**config.mk**
```make
export PLATFORM = asap7
export DESIGN_NAME = mem_port_arbiter_flat
export DESIGN_NICKNAME = d
export VERILOG_FILES = /design/src/rtl/mem_port_arbiter_if.sv /design/src/rtl/mem_port_arbiter.sv /design/src/flat_wrapper.sv
export SDC_FILE = /design/constraint.sdc
export NUM_CORES = 1
export LEC_CHECK = 0
export ABC_CLOCK_PERIOD_IN_PS = 255
export BUFFER_PORTS_ARGS = -buffer_cell BUFx2_ASAP7_75t_R
export CAP_MARGIN = 10
export CORE_AREA = 3 3 52.9 53.1
export CORNER = BC
export CTS_BUF_LIST = BUFx4_ASAP7_75t_R
export DETAILED_ROUTE_END_ITERATION = 16
export DIE_AREA = 0 0 55.9 56.1
export PLACE_DENSITY = 0.47
export SYNTH_ARGS = -nofsm -noshare
export SYNTH_HDL_FRONTEND = slang
export SYNTH_SLANG_ARGS = --single-unit
```
**constraint.sdc**
```tcl
# times in ps, capacitances in fF
create_clock -name clk_i -period 255 [get_ports clk_i]
set_input_delay 25.5 -clock clk_i [delete_from_list [all_inputs] [get_ports clk_i]]
set_output_delay 25.5 -clock clk_i [all_outputs]
set_load 1 [all_outputs]
```
**src/rtl/mem_port_arbiter_if.sv**
```systemverilog
// Bundles both requester ports and the shared memory port of mem_port_arbiter.
// The master modport is the arbiter's view; the slave modport is the surrounding system's view.
interface mem_port_arbiter_if #(
    parameter int ADDR_W = 32,
    parameter int DATA_W = 256
);
    logic              p0_enable_i;
    logic              p0_write_i;
    logic [ADDR_W-1:0] p0_addr_i;
    logic [DATA_W-1:0] p0_data_i;
    logic [DATA_W-1:0] p0_data_o;
    logic              p0_ack_o;

    logic              p1_enable_i;
    logic              p1_write_i;
    logic [ADDR_W-1:0] p1_addr_i;
    logic [DATA_W-1:0] p1_data_i;
    logic [DATA_W-1:0] p1_data_o;
    logic              p1_ack_o;

    logic              mem_enable_o;
    logic              mem_write_o;
    logic [ADDR_W-1:0] mem_addr_o;
    logic [DATA_W-1:0] mem_data_o;
    logic [DATA_W-1:0] mem_data_i;
    logic              mem_ack_i;

    logic              grant_o;
    logic              busy_o;

    modport master (
        input  p0_enable_i, p0_write_i, p0_addr_i, p0_data_i,
        input  p1_enable_i, p1_write_i, p1_addr_i, p1_data_i,
        input  mem_data_i, mem_ack_i,
        output p0_data_o, p0_ack_o, p1_data_o, p1_ack_o,
        output mem_enable_o, mem_write_o, mem_addr_o, mem_data_o,
        output grant_o, busy_o
    );

    modport slave (
        output p0_enable_i, p0_write_i, p0_addr_i, p0_data_i,
        output p1_enable_i, p1_write_i, p1_addr_i, p1_data_i,
        output mem_data_i, mem_ack_i,
        input  p0_data_o, p0_ack_o, p1_data_o, p1_ack_o,
        input  mem_enable_o, mem_write_o, mem_addr_o, mem_data_o,
        input  grant_o, busy_o
    );
endinterface

```
**src/rtl/mem_port_arbiter.sv**
```systemverilog
// Round-robin arbiter sharing one line-wide memory port between dcache (port 0) and icache (port 1).
// One transaction in flight; memory-side signals are registered and held until mem_ack_i.
module mem_port_arbiter #(
    parameter int ADDR_W    = 32,
    parameter int DATA_W    = 256,
    parameter int FIRST_PRI = 0
) (
    input logic               clk_i,
    input logic               rst_i,
    mem_port_arbiter_if.master bus
);

    typedef enum logic [1:0] {
        S_IDLE,
        S_BUSY,
        S_RESP
    } state_t;

    state_t            state;
    state_t            state_next;
    logic              last_grant;
    logic              take;
    logic              winner;
    logic              done;
    logic              sel_write;
    logic [ADDR_W-1:0] sel_addr;
    logic [DATA_W-1:0] sel_data;

    always_ff @(posedge clk_i or negedge rst_i) begin
        if (!rst_i) begin
            state <= S_IDLE;
        end else begin
            // NOTE: registers take <= so every flop samples pre-edge values, independent of block order.
            state <= state_next;
        end
    end

    always_comb begin
        // NOTE: defaults first, so no path through the case leaves a signal unassigned (no latch).
        state_next = state;
        take       = 1'b0;
        winner     = 1'b0;
        done       = 1'b0;
        case (state)
            S_IDLE: begin
                if (bus.p0_enable_i || bus.p1_enable_i) begin
                    take       = 1'b1;
                    state_next = S_BUSY;
                    // On a tie the port that did not own the last transaction wins.
                    if (bus.p0_enable_i && bus.p1_enable_i) winner = ~last_grant;
                    else                                    winner = bus.p1_enable_i;
                end
            end
            S_BUSY: begin
                if (bus.mem_ack_i) begin
                    done       = 1'b1;
                    state_next = S_RESP;
                end
            end
            S_RESP:  state_next = S_IDLE;
            default: state_next = S_IDLE;
        endcase
        sel_write = winner ? bus.p1_write_i : bus.p0_write_i;
        sel_addr  = winner ? bus.p1_addr_i  : bus.p0_addr_i;
        sel_data  = winner ? bus.p1_data_i  : bus.p0_data_i;
    end

    always_ff @(posedge clk_i or negedge rst_i) begin
        if (!rst_i) begin
            bus.mem_enable_o <= 1'b0;
            bus.mem_write_o  <= 1'b0;
            bus.mem_addr_o   <= '0;
            // NOTE: the wide line registers are reset too; they are outputs that must read zero in reset.
            bus.mem_data_o   <= '0;
            bus.p0_data_o    <= '0;
            bus.p1_data_o    <= '0;
            bus.p0_ack_o     <= 1'b0;
            bus.p1_ack_o     <= 1'b0;
            bus.grant_o      <= 1'b0;
            last_grant       <= 1'(FIRST_PRI == 0);
        end else begin
            bus.p0_ack_o <= done && !bus.grant_o;
            bus.p1_ack_o <= done &&  bus.grant_o;
            if (take) begin
                bus.mem_enable_o <= 1'b1;
                bus.mem_write_o  <= sel_write;
                bus.mem_addr_o   <= sel_addr;
                bus.mem_data_o   <= sel_data;
                bus.grant_o      <= winner;
            end
            if (done) begin
                bus.mem_enable_o <= 1'b0;
                bus.mem_write_o  <= 1'b0;
                last_grant       <= bus.grant_o;
                if (!bus.mem_write_o) begin
                    if (bus.grant_o) bus.p1_data_o <= bus.mem_data_i;
                    else             bus.p0_data_o <= bus.mem_data_i;
                end
            end
        end
    end

    assign bus.busy_o = (state != S_IDLE);

endmodule

```
**src/flat_wrapper.sv**
```systemverilog
// flat-port wrapper written by rule: the top's interface ports become plain ports
module mem_port_arbiter_flat 
#(
    parameter int ADDR_W    = 32,
    parameter int DATA_W    = 256,
    parameter int FIRST_PRI = 0
)
  (clk_i, rst_i, bus_p0_enable_i, bus_p0_write_i, bus_p0_addr_i, bus_p0_data_i, bus_p1_enable_i, bus_p1_write_i, bus_p1_addr_i, bus_p1_data_i, bus_mem_data_i, bus_mem_ack_i, bus_p0_data_o, bus_p0_ack_o, bus_p1_data_o, bus_p1_ack_o, bus_mem_enable_o, bus_mem_write_o, bus_mem_addr_o, bus_mem_data_o, bus_grant_o, bus_busy_o);
  mem_port_arbiter_if #(.ADDR_W(ADDR_W), .DATA_W(DATA_W)) bus_i ();
  input logic clk_i;
  input logic rst_i;
  input wire logic [$bits(bus_i.p0_enable_i)-1:0] bus_p0_enable_i;
  input wire logic [$bits(bus_i.p0_write_i)-1:0] bus_p0_write_i;
  input wire logic [$bits(bus_i.p0_addr_i)-1:0] bus_p0_addr_i;
  input wire logic [$bits(bus_i.p0_data_i)-1:0] bus_p0_data_i;
  input wire logic [$bits(bus_i.p1_enable_i)-1:0] bus_p1_enable_i;
  input wire logic [$bits(bus_i.p1_write_i)-1:0] bus_p1_write_i;
  input wire logic [$bits(bus_i.p1_addr_i)-1:0] bus_p1_addr_i;
  input wire logic [$bits(bus_i.p1_data_i)-1:0] bus_p1_data_i;
  input wire logic [$bits(bus_i.mem_data_i)-1:0] bus_mem_data_i;
  input wire logic [$bits(bus_i.mem_ack_i)-1:0] bus_mem_ack_i;
  output wire logic [$bits(bus_i.p0_data_o)-1:0] bus_p0_data_o;
  output wire logic [$bits(bus_i.p0_ack_o)-1:0] bus_p0_ack_o;
  output wire logic [$bits(bus_i.p1_data_o)-1:0] bus_p1_data_o;
  output wire logic [$bits(bus_i.p1_ack_o)-1:0] bus_p1_ack_o;
  output wire logic [$bits(bus_i.mem_enable_o)-1:0] bus_mem_enable_o;
  output wire logic [$bits(bus_i.mem_write_o)-1:0] bus_mem_write_o;
  output wire logic [$bits(bus_i.mem_addr_o)-1:0] bus_mem_addr_o;
  output wire logic [$bits(bus_i.mem_data_o)-1:0] bus_mem_data_o;
  output wire logic [$bits(bus_i.grant_o)-1:0] bus_grant_o;
  output wire logic [$bits(bus_i.busy_o)-1:0] bus_busy_o;
  assign bus_i.p0_enable_i = bus_p0_enable_i;
  assign bus_i.p0_write_i = bus_p0_write_i;
  assign bus_i.p0_addr_i = bus_p0_addr_i;
  assign bus_i.p0_data_i = bus_p0_data_i;
  assign bus_i.p1_enable_i = bus_p1_enable_i;
  assign bus_i.p1_write_i = bus_p1_write_i;
  assign bus_i.p1_addr_i = bus_p1_addr_i;
  assign bus_i.p1_data_i = bus_p1_data_i;
  assign bus_i.mem_data_i = bus_mem_data_i;
  assign bus_i.mem_ack_i = bus_mem_ack_i;
  assign bus_p0_data_o = bus_i.p0_data_o;
  assign bus_p0_ack_o = bus_i.p0_ack_o;
  assign bus_p1_data_o = bus_i.p1_data_o;
  assign bus_p1_ack_o = bus_i.p1_ack_o;
  assign bus_mem_enable_o = bus_i.mem_enable_o;
  assign bus_mem_write_o = bus_i.mem_write_o;
  assign bus_mem_addr_o = bus_i.mem_addr_o;
  assign bus_mem_data_o = bus_i.mem_data_o;
  assign bus_grant_o = bus_i.grant_o;
  assign bus_busy_o = bus_i.busy_o;
  mem_port_arbiter #(.ADDR_W(ADDR_W), .DATA_W(DATA_W), .FIRST_PRI(FIRST_PRI)) u_core (.clk_i(clk_i), .rst_i(rst_i), .bus(bus_i));
endmodule
```
**asap7_excerpts/config.mk**
```make
# Some lines of asap7/config.mk
# The design's config.mk overrides what is set with ?=.
export DONT_USE_CELLS          = *x1p*_ASAP7* *xp*_ASAP7*
export DONT_USE_CELLS          += SDF* ICG*
export MIN_ROUTING_LAYER       ?= M2
export MIN_CLK_ROUTING_LAYER   ?= M4
export MAX_ROUTING_LAYER       ?= M7
```
**asap7_excerpts/tech.lef**
```lef
# Some lines of asap7/lef/asap7_tech_1x_201209.lef
LAYER M1
  TYPE ROUTING ;
  DIRECTION VERTICAL ;
  PITCH 0.036 ;
  WIDTH 0.018 ;
END M1
LAYER M2
  TYPE ROUTING ;
  DIRECTION HORIZONTAL ;
  WIDTH 0.018 ;
  PITCH 0.045 0.036 ;
END M2
LAYER M3
  TYPE ROUTING ;
  DIRECTION VERTICAL ;
  PITCH 0.036 ;
  WIDTH 0.018 ;
END M3
LAYER M4
  TYPE ROUTING ;
  DIRECTION HORIZONTAL ;
  PITCH 0.048 ;
  WIDTH 0.024 ;
END M4
LAYER M5
  TYPE ROUTING ;
  DIRECTION VERTICAL ;
  PITCH 0.048 ;
  WIDTH 0.024 ;
END M5
LAYER M6
  TYPE ROUTING ;
  DIRECTION HORIZONTAL ;
  PITCH 0.064 ;
  WIDTH 0.032 ;
END M6
LAYER M7
  TYPE ROUTING ;
  DIRECTION VERTICAL ;
  PITCH 0.064 ;
  WIDTH 0.032 ;
  TYPE ROUTING ;
  DIRECTION VERTICAL ;
END M7
# Some lines of asap7/lef/asap7sc7p5t_28_R_1x_220121a.lef
SITE asap7sc7p5t
  CLASS CORE ;
  SIZE 0.054 BY 0.270 ;
END asap7sc7p5t
```
**asap7_excerpts/setRC.tcl**
```tcl
# Some lines of asap7/setRC.tcl
# kohm/um and fF/um, for estimates until the routed wires are extracted.
set_layer_rc -layer M2 -resistance 4.62311E-02 -capacitance 1.84542E-01
set_layer_rc -layer M3 -resistance 3.63251E-02 -capacitance 1.53955E-01
set_layer_rc -layer M4 -resistance 2.03083E-02 -capacitance 1.89434E-01
set_layer_rc -layer M5 -resistance 1.93005E-02 -capacitance 1.71593E-01
set_layer_rc -layer M6 -resistance 1.18619E-02 -capacitance 1.76146E-01
set_layer_rc -layer M7 -resistance 1.25311E-02 -capacitance 1.47030E-01
set_wire_rc -signal -resistance 3.23151E-02 -capacitance 1.73323E-01
set_wire_rc -clock -resistance 5.13971E-02 -capacitance 1.44549E-01
```
**asap7_excerpts/cells.lib**
```liberty
/* Parts of the Liberty data used for synthesis and timing (excerpt, values as in the source). It
   holds, for a selection of cell families, the type with the most total area after synthesis of the
   first run. Some cells of the worst setup path after layout of the first run are included. Some of
   that path's arcs have their delay table, in full. Where several tables fit an arc's edges, the
   slowest sets its delay; tables that set no delay on this path are left out. The other tables are
   samples, cut to their first index points. Units and nominal conditions, the same in each file,
   are given once. Other cells, attributes and tables are omitted. */
/* asap7/lib/NLDM/asap7sc7p5t_OA_RVT_FF_nldm_211120.lib.gz */
library (asap7sc7p5t_OA_RVT_FF_nldm_211120) {
  delay_model : table_lookup;
  capacitive_load_unit (1,ff);
  leakage_power_unit : "1pW";
  time_unit : "1ps";
  voltage_unit : "1V";
  input_threshold_pct_fall : 50;
  input_threshold_pct_rise : 50;
  nom_temperature : 0;
  nom_voltage : 0.77;
  output_threshold_pct_fall : 50;
  output_threshold_pct_rise : 50;
  slew_lower_threshold_pct_fall : 10;
  slew_lower_threshold_pct_rise : 10;
  slew_upper_threshold_pct_fall : 90;
  slew_upper_threshold_pct_rise : 90;
  operating_conditions (PVT_0P77V_0C) {
    process : 1;
    temperature : 0;
    voltage : 0.77;
  }
  lu_table_template (delay_template_7x7_x1) {
    variable_1 : input_net_transition;
    variable_2 : total_output_net_capacitance;
  }
  cell (OA211x2_ASAP7_75t_R) {
    area : 0.11664;
    pin (Y) {
      direction : output;
      function : "(A1 * B * C) + (A2 * B * C)";
      timing () {
        related_pin : "C";
        timing_sense : positive_unate;
        timing_type : combinational;
        when : "(A1 * A2 * B)";
        cell_fall (delay_template_7x7_x1) {
          index_1 ("5, 10, 20, 40, 80, 160, 320");
          index_2 ("1.44, 2.88, 5.76, 11.52, 23.04, 46.08, 92.16");
          values ( \
            "27.1437, 30.0481, 34.6625, 42.3958, 56.3538, 83.3534, 137.074", \
            "28.6706, 31.5883, 36.2155, 43.9349, 57.895, 84.929, 138.605", \
            "31.9513, 34.8739, 39.486, 47.2416, 61.2327, 88.2592, 141.959", \
            "39.046, 41.9706, 46.5695, 54.2892, 68.2576, 95.2904, 148.977", \
            "51.105, 54.2167, 59.0118, 66.8086, 80.8461, 107.709, 161.442", \
            "68.6112, 72.0345, 77.2663, 85.5249, 99.8177, 126.838, 180.398", \
            "94.7547, 98.6063, 104.514, 113.382, 128.08, 155.176, 208.584" \
          );
        }
      }
    }
    pin (A1) {
      direction : input;
      capacitance : 0.541166;
    }
    pin (A2) {
      direction : input;
      capacitance : 0.570419;
    }
    pin (B) {
      direction : input;
      capacitance : 0.437017;
    }
    pin (C) {
      direction : input;
      capacitance : 0.447261;
    }
  }
  cell (OA21x2_ASAP7_75t_R) {
    area : 0.10206;
    leakage_power () {
      value : 118.393;
    }
    pin (Y) {
      direction : output;
      function : "(A1 * B) + (A2 * B)";
    }
    pin (A1) {
      direction : input;
      capacitance : 0.618357;
    }
    pin (A2) {
      direction : input;
      capacitance : 0.64849;
    }
    pin (B) {
      direction : input;
      capacitance : 0.636321;
    }
  }
}
/* asap7/lib/NLDM/asap7sc7p5t_SIMPLE_RVT_FF_nldm_211120.lib.gz */
library (asap7sc7p5t_SIMPLE_RVT_FF_nldm_250407) {
  lu_table_template (delay_template_7x7) {
    variable_1 : input_net_transition;
    variable_2 : total_output_net_capacitance;
  }
  cell (NAND2x2_ASAP7_75t_R) {
    area : 0.1458;
    pin (Y) {
      direction : output;
      function : "(!A) + (!B)";
      timing () {
        related_pin : "B";
        timing_sense : negative_unate;
        timing_type : combinational;
        cell_fall (delay_template_7x7) {
          index_1 ("5, 10, 20, 40, 80, 160, 320");
          index_2 ("1.44, 2.88, 5.76, 11.52, 23.04, 46.08, 92.16");
          values ( \
            "5.19586, 6.74077, 9.7204, 15.5943, 27.2733, 50.5912, 97.2108", \
            "6.33679, 8.18775, 11.2237, 17.1119, 28.8092, 52.1383, 98.758", \
            "7.66387, 10.1078, 13.9841, 20.1783, 31.9038, 55.2383, 101.869", \
            "9.16517, 12.4305, 17.5801, 25.558, 38.0818, 61.4642, 108.167", \
            "10.6479, 14.888, 21.7986, 32.4248, 48.6971, 73.8867, 120.57", \
            "11.4928, 17.1735, 26.2761, 40.5253, 62.1803, 94.8745, 145.462", \
            "10.3385, 17.9382, 30.049, 48.7805, 77.8976, 121.511, 187.362" \
          );
        }
      }
    }
    pin (A) {
      direction : input;
      capacitance : 2.09909;
    }
    pin (B) {
      direction : input;
      capacitance : 2.22176;
    }
  }
  cell (OR3x1_ASAP7_75t_R) {
    area : 0.08748;
    cell_leakage_power : 72.8067;
    leakage_power () {
      value : 72.8067;
    }
    pin (Y) {
      direction : output;
      function : "(A) + (B) + (C)";
    }
    pin (A) {
      direction : input;
      capacitance : 0.653695;
    }
    pin (B) {
      direction : input;
      capacitance : 0.613187;
    }
    pin (C) {
      direction : input;
      capacitance : 0.646268;
    }
  }
}
/* asap7/lib/NLDM/asap7sc7p5t_SEQ_RVT_FF_nldm_220123.lib */
library (asap7sc7p5t_SEQ_RVT_FF_nldm_220123) {
  lu_table_template (delay_template_7x7) {
    variable_1 : input_net_transition;
    variable_2 : total_output_net_capacitance;
  }
  power_lut_template (passive_power_template_7x1) {
    variable_1 : input_transition_time;
  }
  cell (DFFASRHQNx1_ASAP7_75t_R) {
    area : 0.37908;
    leakage_power () {
      value : 190.671;
    }
    pin (QN) {
      direction : output;
      function : "IQN";
      timing () {
        related_pin : "CLK";
        timing_sense : non_unate;
        timing_type : rising_edge;
        cell_rise (delay_template_7x7) {
          index_1 ("5, 10, 20, 40, 80, 160, 320");
          index_2 ("0.72, 1.44, 2.88, 5.76, 11.52, 23.04, 46.08");
          values ( \
            "36.9439, 40.4758, 46.3054, 55.9834, 72.4464, 103.23, 163.707", \
            "38.459, 42.001, 47.8334, 57.5094, 74.0094, 104.727, 165.441", \
            "41.1668, 44.7092, 50.5411, 60.2201, 76.7139, 107.432, 168.159", \
            "45.1073, 48.6359, 54.4694, 64.1477, 80.6348, 111.372, 172.001", \
            "50.24, 53.786, 59.6159, 69.2883, 85.7843, 116.456, 177.253", \
            "56.9003, 60.432, 66.263, 75.9417, 92.3965, 123.158, 183.723", \
            "64.9872, 68.507, 74.3301, 83.9773, 100.474, 131.281, 191.669" \
          );
        }
      }
    }
    pin (CLK) {
      direction : input;
      capacitance : 0.503152;
      internal_power () {
        when : "(!D * !RESETN * !SETN * !QN)";
        rise_power (passive_power_template_7x1) {
          index_1 ("5, 10");
          values ( \
            "0.3345, 0.32966" \
          );
        }
      }
    }
    pin (D) {
      direction : input;
      capacitance : 0.623429;
    }
    pin (RESETN) {
      direction : input;
      capacitance : 0.802909;
    }
    pin (SETN) {
      direction : input;
      capacitance : 1.16446;
    }
    ff (IQN,IQNN) {
      clear : "!SETN";
      clocked_on : "CLK";
      next_state : "!D";
      preset : "!RESETN";
    }
  }
}
```
# After elaboration in Yosys (flattened, before gate mapping)
# Cells that the tools add are included.
# totals
ff_bits	808
out_inout_bits	806
inputBits	839
# op_classes
bitwise_logic	3
n_reduce_logical	11
n_mux	17
n_eq_ne	3
# op_table
operator	n
256-bit 2-to-1 mux	1
32-bit 2-to-1 mux	1
1-bit 2-to-1 mux	12
3-bit AND reduction	2
2-bit 2-to-1 mux	2
2-bit one-hot mux with 2 select lines	1
2-bit nonzero test	2
1-bit logical AND	3
1-bit NOT	3
2-bit by 1-bit == test with 1-bit output (second input constant)	1
2-bit zero test	1
2-bit by 1-bit != test with 1-bit output (second input constant)	1
2-bit != test (second input constant)	1
2-bit AND reduction	1
1-bit zero test	1
1-bit logical OR	1

# Logic depth before layout (Yosys ltp)
# Gate-level depths: netlist of the first run.
# logic_depth
word_depth	7
ltp_mapped	7
ltp_nobuf	5

# Worst setup path after synthesis of the first run
# No wires, ideal clock.
# synth_path
kind	register to register
start	register u_core.state[1]
end	register u_core.bus.p1_data_o[21] (netlist name)
path_stages_with_launch	8
arrival_ps	186.2
setup_slack_ps	54.1
setup_ps	14.7
cell_sequence	DFFASRHQNx1 INVx1 OR5x1 BUFx2 BUFx3 BUFx2 NAND2x1 OA21x2
# synth_via
elab_chain_cells	3
# synth_rtl
element	line	source
from (decl)	mem_port_arbiter.sv:19	state_t state;
from (signal assigned)	mem_port_arbiter.sv:34	state <= state_next;
2-bit by 1-bit == test with 1-bit output	mem_port_arbiter.sv:44	case (state)
1-bit 2-to-1 mux	mem_port_arbiter.sv:44	
3-bit AND reduction (no source line)	-	
# No other way between the ends.
# A chain may end at the register's enable or synchronous reset.

# Worst setup path in the final report of the first run
# layout_path
start	register u_core.state[0]
end	register u_core.bus.mem_data_o[190] (netlist name)
# layout_via
elab_chain_cells	3
# layout_rtl
element	line	source
2-bit zero test (*)	mem_port_arbiter.sv:44	
1-bit 2-to-1 mux	mem_port_arbiter.sv:44	
256-bit 2-to-1 mux	mem_port_arbiter.sv:65	sel_data = winner ? bus.p1_data_i : bus.p0_data_i;
# Mark *: on every way between the ends. The rest lies on a longest branch, timed or not.

# The excerpt's cells in the synthesized netlist of the first run
# synth_cells_by_type
cell_type	n	total_area_um2
DFFASRHQNx1	808	306.297
OA21x2	512	52.255
OR3x1	578	50.563
OA211x2	289	33.709
NAND2x2	1	0.146
other types (14)	1612	103.941
all cells	3800	546.910

# Slew, load and delay along the final worst setup path of the first run
# Extracted parasitics: loads include the wires, and delays are computed at the effective capacitance, not at the whole load.
# layout_path_start
kind	register to register
launch_clock_arrival_ps	100.3
# layout_arcs
cell_type	pins	edge_in_out	wire_delay_in_ps	in_slew_ps	fanout	output_load_fF	cell_delay_ps	t_out_ps
DFFASRHQNx1	CLK to QN	rise to rise	0.0	13.3	3	2.06	45.3	145.6
BUFx3	A to Y	rise to rise	0.2	22.6	4	4.39	19.3	165.1
NAND2x2	B to Y	rise to fall	0.5	12.8	4	3.63	9.5	175.0
AO21x2	B to Y	fall to fall	0.2	12.7	3	3.46	23.1	198.4
BUFx6f	A to Y	fall to fall	0.1	13.4	22	25.01	19.4	217.9
BUFx6f	A to Y	fall to fall	6.1	33.6	65	50.19	26.3	250.3
OR3x1	B to Y	fall to fall	36.7	119.8	1	0.66	35.6	322.6
OA211x2	C to Y	fall to fall	0.1	10.2	1	0.73	27.3	350.0
# layout_capture
arrival_ps	350.0
t_required_ps	348.4
setup_slack_ps	-1.7

==> flow_summary_export.csv, run 1 <==
group,metric,value,unit
global_route,grt_max_degree,66,
hold_path,worst_hold_path.endpoint,"u_core.bus.mem_data_o[150]",
die,die_y,56.1,µm
clocking,clk_pin_slew_worst_paths,13,ps
clocking,root_buffer,"BUFx4",
sta,worstMarginPinSlew,128,ps
route,wl_per_cell,3.26,µm
route,firstDrtPassIters,4,
die,boundaryPins,1645,
sta,min_period,257,ps
finish,area.growth.synth_to_final,75.7,%
global_route,grt_overflow,0,
die,dieArea,0.00314,mm²
yosys,synthTopCellsByArea,"DFFASRHQNx1 56%, OA21x2 9.6%, OR3x1 9.2%, NAND2x1 8.2%, INVx1 6.5%",
sta,skew,11.0,ps
sta,rsz0062_at_grt,"false",
power,powerDensity,29800,mW/mm²
sta,finalHoldWorstSlack,-33.0,ps
yosys,syn_area,547,µm²
worst_setup_path,end_kind,"register",
finish,drive_above_1_share,0.627,
placed_design,dp_hpwl,25.3,mm
hold_path,min_from,"bus_p1_data_i[150]",
die,placementRows,184,
route,vias,63400,
global_route,grt_pass1_vias,50000,
sta,maxSlewHeadroom,0.599,
sta,layout_setup_ws,-1.68,ps
power,p_total,28700,µW
outcome,violations,"negative hold slack, negative setup slack",
sta,final_max_slew_viol_count,0,
worst_setup_path,r2r_cells,7,
die,die_w,55.9,µm
route,drt-initial-drc-count,1424,
yosys,yosysTopAreaCell,"DFFASRHQNx1",
finish,fin_util,0.388,
placed_design,gp_congestion,0.655,
finish,nFillCells,12400,
clocking,clk_latency,100,ps
power,leakage,0.523,µW
global_route,grt_pass1_wl,40.6,mm
yosys,synthCells,3800,
route,top_layer,"M7",
flow_run,cap_violations,0,
worst_setup_path,r2r_start,"u_core.state[0]",
sta,setup_viol,5,
die,core-area,0.00248,mm²
route,wl_m2,9.30,mm
global_route,grtUsageTotal,0.114,
placed_design,port_buffers,1644,
sta,period_share,1.01,
placed_design,place_ws,14.4,ps
route,drc,0,
clocking,htree_num_levels,4,
power,peakVddDrop,0.00623,V
yosys,synth_top_area_share,0.560,
outcome,status,"complete, but fails checks",
sta,hold_violations,218,
route,drtAntennaViolNets,0,
finish,final_cell_mix,"4675 x BUFx2, 810 x INVx1, 808 x DFFASRHQNx1, 808 x TIEHIx1, 578 x OR3x1",
hold_path,worstHoldPathType,"in2reg",
yosys,synth-seq-cells,808,
route,vias_per_cell,6.40,
worst_setup_path,timing.rr.end,"u_core.bus.mem_data_o[190]",
worst_setup_path,crit_fanout,65,
die,initial_utilization,0.221,
finish,antenna_cells,0,
worst_setup_path,crit_path_start_kind,"register",
finish,final_common_cell,"BUFx2",
clocking,cts.sinks,808,
clocking,clockBufferDepth,3,
yosys,yosysWarnings,1,
finish,final_nets,10200,
clocking,cts_tree,"done",
route,route.m4.wl,5.74,mm
worst_setup_path,cp.required,348,ps
worst_setup_path,regToRegSetupSlack,-2,ps
worst_setup_path,path_class,"reg2reg",
yosys,syn-mean-instance-area,0.144,µm²
yosys,seq_area_frac_synth,0.560,
clocking,numCtsBuffers,154,
route,dr_wl_m3,14.3,mm
hold_path,hold_depth,3,
route,routed_wirelength,32.3,mm
yosys,synth_cell_types,19,
worst_setup_path,cp_data_arrival_time,350,ps
sta,max_freq,3.90,GHz
through the flow:
step,setup TNS (ps),instance area (µm²),instances
2_1_floorplan,0,582,4607
3_3_place_gp,0,714,6617
3_5_place_dp,0,714,6617
4_1_cts,0,840,8250
5_1_grt,0,961,9908
6_report,-4.47,961,9908
sequential cells by signal, summed over array words and instances (netlist names):
register / count
u_core.bus.mem_data_o: 256
u_core.bus.p0_data_o: 256
u_core.bus.p1_data_o: 256
u_core.bus.mem_addr_o: 32
u_core.state: 2
u_core.bus.grant_o: 1
u_core.bus.mem_enable_o: 1
u_core.bus.mem_write_o: 1
u_core.bus.p0_ack_o: 1
u_core.bus.p1_ack_o: 1
u_core.last_grant: 1
Yosys cell counts (all sizes together):
cell type  number
AND2            3
AO21            4
AO211           1
AO32            1
AOI21           1
AOI211          1
BUF           274
DFFASRHQN     808
INV           811
NAND2         514
OA21          512
OA211         289
OR3           578
OR5             2
TIEHI           1
worst max-delay path: stages, from the launching register on:
cell         delay [ps]
DFFASRHQNx1          45
BUFx3                19
NAND2x2               9
AO21x2               23
BUFx6f               19
BUFx6f               26
OR3x1                36
OA211x2              27
per-layer routing:
metal | vias to the layer above | global-route usage
M4 | 1305 | 0.0911
M5 | 16 | 0.0668
M2 | 34200 | 0.201
M3 | 5523 | 0.207
M1 | 22400 | -
M6 | 6 | 0
M7 | - | 0
cell families after synthesis:
| kind of cell | synth area share |
|---|---|
| and+or+nand+nor | 0.176 |
| buffers and inverters | 0.105 |
| AOI/OAI and AO/OA | 0.159 |
| DFF | 0.560 |
| other | 0.0000800 |
final cells by class:
cell class / count / area, µm² / share of cell area
Tie cell: 808 / 35.3 / 0.0368
Inverter: 811 / 35.5 / 0.0369
Timing Repair Buffer: 4861 / 362 / 0.377
Multi-Input combinational cell: 1906 / 183 / 0.191
Clock buffer: 215 / 21.9 / 0.0228
Clock inverter: 38 / 3.18 / 0.00331
Sequential cell: 808 / 306 / 0.319
Tap cell: 461 / 13.4 / 0.0140
what timing repair did:
item,CTS,global route
setup endpoints to repair,7,79
pin swaps,0,2
cloned,0,1
endpoints found under the hold margin,1163,453
setup buffers,2,3
hold buffers,1378,1654
worst max-delay path by stage:
stage	from	to	depth (start not counted)
6_report	u_core.state[0]	u_core.bus.mem_data_o[190]	7
5_1_grt	u_core.state[1]	u_core.bus.p0_data_o[247]	7
4_1_cts	u_core.bus.grant_o	u_core.bus.p0_data_o[251]	6
3_5_place_dp	u_core.bus.grant_o	u_core.bus.p0_data_o[99]	6
3_3_place_gp	u_core.bus.grant_o	u_core.bus.p0_data_o[251]	6
2_1_floorplan	u_core.state[1]	u_core.bus.p1_data_o[21]	7
report_power, final:
part	internal [µW]	leakage, µW	switching, µW	total, µW
sequential	8390	0.100	1370	9770
clock	2050	0.0182	1960	4010
combinational	7840	0.405	7050	14900
total	18300	0.523	10400	28700
(Power assumes the default switching activity.)
==> run 2: changes to the inputs <==
--- a/config.mk
+++ b/config.mk
@@ -7,13 +7,13 @@
 export LEC_CHECK = 0
 export ABC_CLOCK_PERIOD_IN_PS = 255
 export BUFFER_PORTS_ARGS = -buffer_cell BUFx2_ASAP7_75t_R
-export CAP_MARGIN = 10
+export CAP_MARGIN = 20
 export CORE_AREA = 3 3 52.9 53.1
 export CORNER = BC
 export CTS_BUF_LIST = BUFx4_ASAP7_75t_R
 export DETAILED_ROUTE_END_ITERATION = 16
 export DIE_AREA = 0 0 55.9 56.1
-export PLACE_DENSITY = 0.47
+export PLACE_DENSITY_LB_ADDON = 0.2
 export SYNTH_ARGS = -nofsm -noshare
 export SYNTH_HDL_FRONTEND = slang
 export SYNTH_SLANG_ARGS = --single-unit
==> flow_summary_export.csv, run 2 (same netlist as run 1, synthesis figures left out) <==
group,metric,value,unit
worst_setup_path,end_kind,"register",
clocking,root_buffer,"BUFx4",
route,drc,0,
finish,layout.cells.non_filler,9902,
global_route,grt_pass1_vias,49600,
route,drt-initial-drc-count,1421,
clocking,htree_num_levels,4,
placed_design,port_buffers,1644,
clocking,clockBufferDepth,3,
finish,area.growth.synth_to_final,76.3,%
sta,rsz0062_at_grt,"true",
finish,reg_top3,"u_core.bus.mem_data_o x256, u_core.bus.p0_data_o x256, u_core.bus.p1_data_o x256",
placed_design,dp_hpwl,25.0,mm
global_route,grt_max_degree,92,
route,routed_wirelength,32.5,mm
die,initial_utilization,0.221,
worst_setup_path,crit_fanout,51,
hold_path,worstHoldPathType,"in2reg",
die,die_w,55.9,µm
clocking,cts.sinks,808,
die,dieArea,0.00314,mm²
die,placementRows,184,
global_route,grt_pass1_wl,40.6,mm
power,peakVddDrop,0.00699,V
outcome,violations,"negative hold slack, negative setup slack",
clocking,clk_latency,99,ps
finish,stdcell_area,964,µm²
placed_design,gp_congestion,0.649,
die,boundaryPins,1645,
clocking,clk_pin_slew_worst_paths,13,ps
global_route,grtUsageTotal,0.114,
finish,final_nets,10200,
worst_setup_path,crit_path_start_kind,"register",
sta,min_period,260,ps
finish,final_common_cell,"BUFx2",
sta,hold_violations,232,
die,core-area,0.00248,mm²
route,firstDrtPassIters,4,
sta,period_share,1.02,
clocking,cts_tree,"done",
power,powerDensity,29900,mW/mm²
sta,skew,8.61,ps
finish,fin_util,0.389,
worst_setup_path,cp_data_arrival_time,341,ps
sta,finalHoldWorstSlack,-26.9,ps
finish,drive_above_1_share,0.629,
finish,antenna_cells,0,
finish,nFillCells,12600,
sta,max_freq,3.84,GHz
sta,worstMarginPinSlew,252,ps
route,wl_per_cell,3.28,µm
route,drtAntennaViolNets,0,
sta,final_max_slew_viol_count,0,
flow_run,cap_violations,0,
sta,maxSlewHeadroom,0.212,
sta,setup_viol,6,
power,leakage,0.525,µW
worst_setup_path,path_class,"reg2reg",
outcome,status,"complete, but fails checks",
placed_design,place_inst,6581,
die,die_y,56.1,µm
global_route,grt_overflow,0,
route,vias,64000,
placed_design,placed_area,711,µm²
clocking,numCtsBuffers,153,
finish,final_cell_mix,"4667 x BUFx2, 809 x INVx1, 808 x DFFASRHQNx1, 808 x TIEHIx1, 578 x OR3x1",
route,vias_per_cell,6.47,
worst_setup_path,cp.required,336,ps
sta,layout_setup_ws,-5.11,ps
-- run 2: changes by cell type in the layout (fill, tap and decap cells not counted), sizes merged --
| cell | previous run | this run |
|---|---|---|
| BUF | 5076 | 5074 |
| INV | 847 | 843 |
-- run 2: per-layer routing --
layer  GRT usage  wire, µm
M3         0.199     14200
M4        0.0856      5340
M6             0        12
M7             0         0
M5        0.0698      2840
M2         0.213     10100
-- run 2: worst paths after layout --
kind | start | to | slack, ps | depth (start not counted)
max | u_core.state[0] | u_core.bus.p0_data_o[107] | -5 | 7
min | bus_p1_data_i[98] | u_core.bus.mem_data_o[98] | -27 | 3
max reg2reg | u_core.state[0] | u_core.bus.p0_data_o[107] | -5 | 7
min reg2reg | u_core.last_grant | u_core.last_grant | 40 | 1
max in group asynchronous | rst_i | u_core.bus.p1_data_o[147] | 80 | 7
min in group asynchronous | rst_i | u_core.bus.p1_data_o[53] | 16 | 5
-- run 2: cell type report --
type | count | area (µm²) | share of cell area
well taps | 461 | 13.4 | 0.0139
flip-flops and latches | 808 | 306 | 0.318
clock buffers | 230 | 23.5 | 0.0243
multi-input cells | 1906 | 184 | 0.191
inverters | 811 | 35.5 | 0.0368
tie cells | 808 | 35.3 | 0.0367
repair buffers | 4844 | 363 | 0.376
clock inverters | 34 | 2.95 | 0.00305
-- run 2: stage by stage --
| step | setup WS [ps] | setup TNS [ps] | power (µW) |
|---|---|---|---|
| after floorplan | 54.1 | 0 | 17700 |
| after global placement | 14.1 | 0 | 22900 |
| after detailed placement | 14.4 | 0 | 22900 |
| after CTS | 2.79 | 0 | 27700 |
| after global routing | -11.6 | -111 | 29900 |
| final | -5.11 | -16.8 | 28800 |
-- run 2: power by group --
group	total, µW	switching, µW	internal (µW)
Sequential	9790	1400	8400
Clock	4190	2010	2180
Combinational	14800	7010	7800
-- run 2: worst max-delay path: stages (launching register included) --
cell and delay (ps):
DFFASRHQNx1 43, BUFx3 18, OR5x2 45, BUFx6f 18, BUFx10 20, NAND2x2 25, OA21x2 18, BUFx2 13
-- run 2: what timing repair did --
| action | 4_1_cts | 5_1_grt |
|---|---|---|
| hold buffers | 1373 | 1651 |
| setup buffers | 0 | 29 |
| hold endpoints to repair | 1535 | 424 |
| gates resized for setup | 0 | 50 |
| setup endpoints to repair | 0 | 145 |
==> run 3: changes to the inputs <==
--- a/config.mk
+++ b/config.mk
@@ -14,6 +14,7 @@
 export DETAILED_ROUTE_END_ITERATION = 16
 export DIE_AREA = 0 0 55.9 56.1
 export PLACE_DENSITY_LB_ADDON = 0.2
+export SETUP_SLACK_MARGIN = 50.0
 export SYNTH_ARGS = -nofsm -noshare
 export SYNTH_HDL_FRONTEND = slang
 export SYNTH_SLANG_ARGS = --single-unit
==> flow_summary_export.csv, run 3 (same netlist as run 1, synthesis figures left out) <==
group,metric,value,unit
outcome,status,"complete, but fails checks",
outcome,violations,"negative hold slack",
route,wl_per_cell,3.28,µm
finish,antenna_cells,0,
route,wl_m2,11.0,mm
worst_setup_path,end_kind,"register",
sta,layout_setup_ws,3.93,ps
clocking,numCtsBuffers,153,
worst_setup_path,cp-endpoint,"u_core.bus.mem_data_o[246]",
finish,layout.cells.non_filler,11200,
worst_setup_path,crit_path_start_kind,"register",
worst_setup_path,regToRegSetupSlack,4,ps
sta,final_max_slew_viol_count,0,
global_route,grt_pass1_wl,44.3,mm
die,initial_utilization,0.221,
worst_setup_path,cp.depth,8,
hold_path,worstHoldPathType,"in2reg",
worst_setup_path,path_common_cell,"BUFx3",
die,die_w,55.9,µm
global_route,grt_overflow,0,
worst_setup_path,startpoint,"u_core.state[1]",
worst_setup_path,path_delay_family,"buffers and inverters",
route,dr_wl_m3,16.5,mm
global_route,grt_pass1_vias,54800,
global_route,grtUsageTotal,0.124,
worst_setup_path,r2r_start,"u_core.state[1]",
die,die_y,56.1,µm
clocking,root_buffer,"BUFx4",
finish,reg_top3,"u_core.bus.mem_data_o x256, u_core.bus.p0_data_o x256, u_core.bus.p1_data_o x256",
route,route.m4.wl,6.23,mm
finish,nFillCells,11500,
placed_design,gp_congestion,0.649,
global_route,grt_max_degree,91,
worst_setup_path,crit_path_top_delay_cell,"DFFASRHQNx1",
finish,stdcell_area,0.00117,mm²
worst_setup_path,crit_chain,"BUFx3 -> NAND2x2 -> AO21x2 -> BUFx3 -> BUFx12f -> BUFx24 -> OR3x1 -> OA211x2",
power,powerDensity,31200,mW/mm²
finish,area.growth.synth_to_final,113,%
worst_setup_path,timing.rr.end,"u_core.bus.mem_data_o[246]",
die,boundaryPins,1645,
clocking,clk_latency,100,ps
route,firstDrtPassIters,4,
finish,register_area,306,µm²
sta,fin_setup_tns,0,ps
sta,skew,7.96,ps
sta,setup_viol,0,
clocking,htree_num_levels,4,
worst_setup_path,cp.required,345,ps
placed_design,port_buffers,1644,
route,routed_wirelength,36.8,mm
clocking,cts.sinks,808,
worst_setup_path,cp_data_arrival_time,341,ps
clocking,clockBufferDepth,3,
sta,min_period,251,ps
power,peakVddDrop,0.00770,V
clocking,clk_pin_slew_worst_paths,15,ps
worst_setup_path,path_buf_inv,4,
sta,worstMarginPinSlew,302,ps
placed_design,place_ws,14.4,ps
power,leakage,0.772,µW
die,dieArea,0.00314,mm²
placed_design,dp_hpwl,25.0,mm
finish,final_cell_mix,"4234 x BUFx2, 1387 x BUFx3, 808 x DFFASRHQNx1, 808 x TIEHIx1, 653 x INVx1",
finish,fin_util,0.471,
placed_design,place_inst,6581,
sta,period_share,0.985,
die,core-area,0.00248,mm²
route,drc,0,
sta,max_freq,3.98,GHz
sta,finalHoldWorstSlack,-17.8,ps
route,drt-initial-drc-count,1397,
worst_setup_path,path_class,"reg2reg",
sta,hold_violations,284,
finish,drive_above_1_share,0.730,
placed_design,placed_area,711,µm²
die,placementRows,184,
clocking,cts_tree,"done",
sta,maxSlewHeadroom,0.0575,
finish,final_common_cell,"BUFx2",
route,vias,73200,
flow_run,cap_violations,0,
sta,rsz0062_at_grt,"true",
worst_setup_path,r2r_cells,8,
finish,multiInputGateArea,210,µm²
worst_setup_path,crit_fanout,41,
worst_setup_path,crit_path_max_incr_delay,46,ps
route,vias_per_cell,6.53,
finish,final_nets,11500,
route,drtAntennaViolNets,0,
-- run 3: changes by cell type in the layout (fill, tap and decap cells not counted), moves of 10 or more --
cell / delta
BUFx4f: +16
INVx2: +156
BUFx6f: +160
BUFx12f: +242
BUFx16f: +10
BUFx4: +16
NAND2x2: +447
NAND2x1: -447
BUFx3: +1289
INVx1: -156
BUFx2: -433
-- run 3: area by class of cell --
type / instances / area share
Timing Repair Buffer: 6143 / 0.461
Sequential cell: 808 / 0.262
Multi-Input combinational cell: 1906 / 0.180
Inverter: 811 / 0.0324
Tie cell: 808 / 0.0303
Clock buffer: 230 / 0.0201
Tap cell: 461 / 0.0115
Clock inverter: 34 / 0.00252
-- run 3: report_power, final --
| group | switching (µW) | leakage (µW) | total [µW] | internal [µW] |
|---|---|---|---|---|
| Combinational | 9350 | 0.653 | 22500 | 13100 |
| Sequential | 1290 | 0.100 | 9680 | 8390 |
| Clock | 2040 | 0.0192 | 4220 | 2180 |
| Total | 12700 | 0.772 | 36400 | 23700 |
-- run 3: worst min path at each step --
stage	from	end	slack, ps	cells after the start
6_report	bus_p0_data_i[23]	u_core.bus.mem_data_o[23]	-18	5
4_1_cts	bus_mem_data_i[253]	u_core.bus.p1_data_o[253]	-67	2
3_5_place_dp	rst_i	u_core.bus.p1_data_o[35]	32	1
5_1_grt	bus_p1_data_i[162]	u_core.bus.mem_data_o[162]	-31	5
3_3_place_gp	rst_i	u_core.bus.p1_data_o[48]	33	1
2_1_floorplan	rst_i	u_core.last_grant	-0.3	0
-- run 3: stage by stage --
step	total power [µW]	hold slack, ps
CTS	33400	-66.8
global placement	22900	32.9
global route	37400	-31.1
detailed placement	22900	32.1
finish	36400	-17.8
floorplan	17700	-0.292
-- run 3: per-layer routing --
layer	GRT usage	up-vias	share of wire
M3	0.223	7205	0.45
M2	0.237	39600	0.30
M7	0	-	0
M4	0.0851	1348	0.17
M1	-	25000	-
M5	0.0705	24	0.081
M6	0	2	0.00068
-- run 3: worst register-to-register path, delay by kind of cell (launching register included) --
kind                   cells  stage delay, ps
DFF                        1              46
and+or+nand+nor            2              74
buffers and inverters      4              70
AOI/OAI and AO/OA          2              51
-- run 3: timing repair --
item	4_1_cts	5_1_grt
endpoints found under the hold margin	1535	347
pin swaps	155	255
hold buffers	1511	1869
setup endpoints to repair	1582	1585
gates resized for setup	1883	460
cloned	135	64
setup buffers	559	218
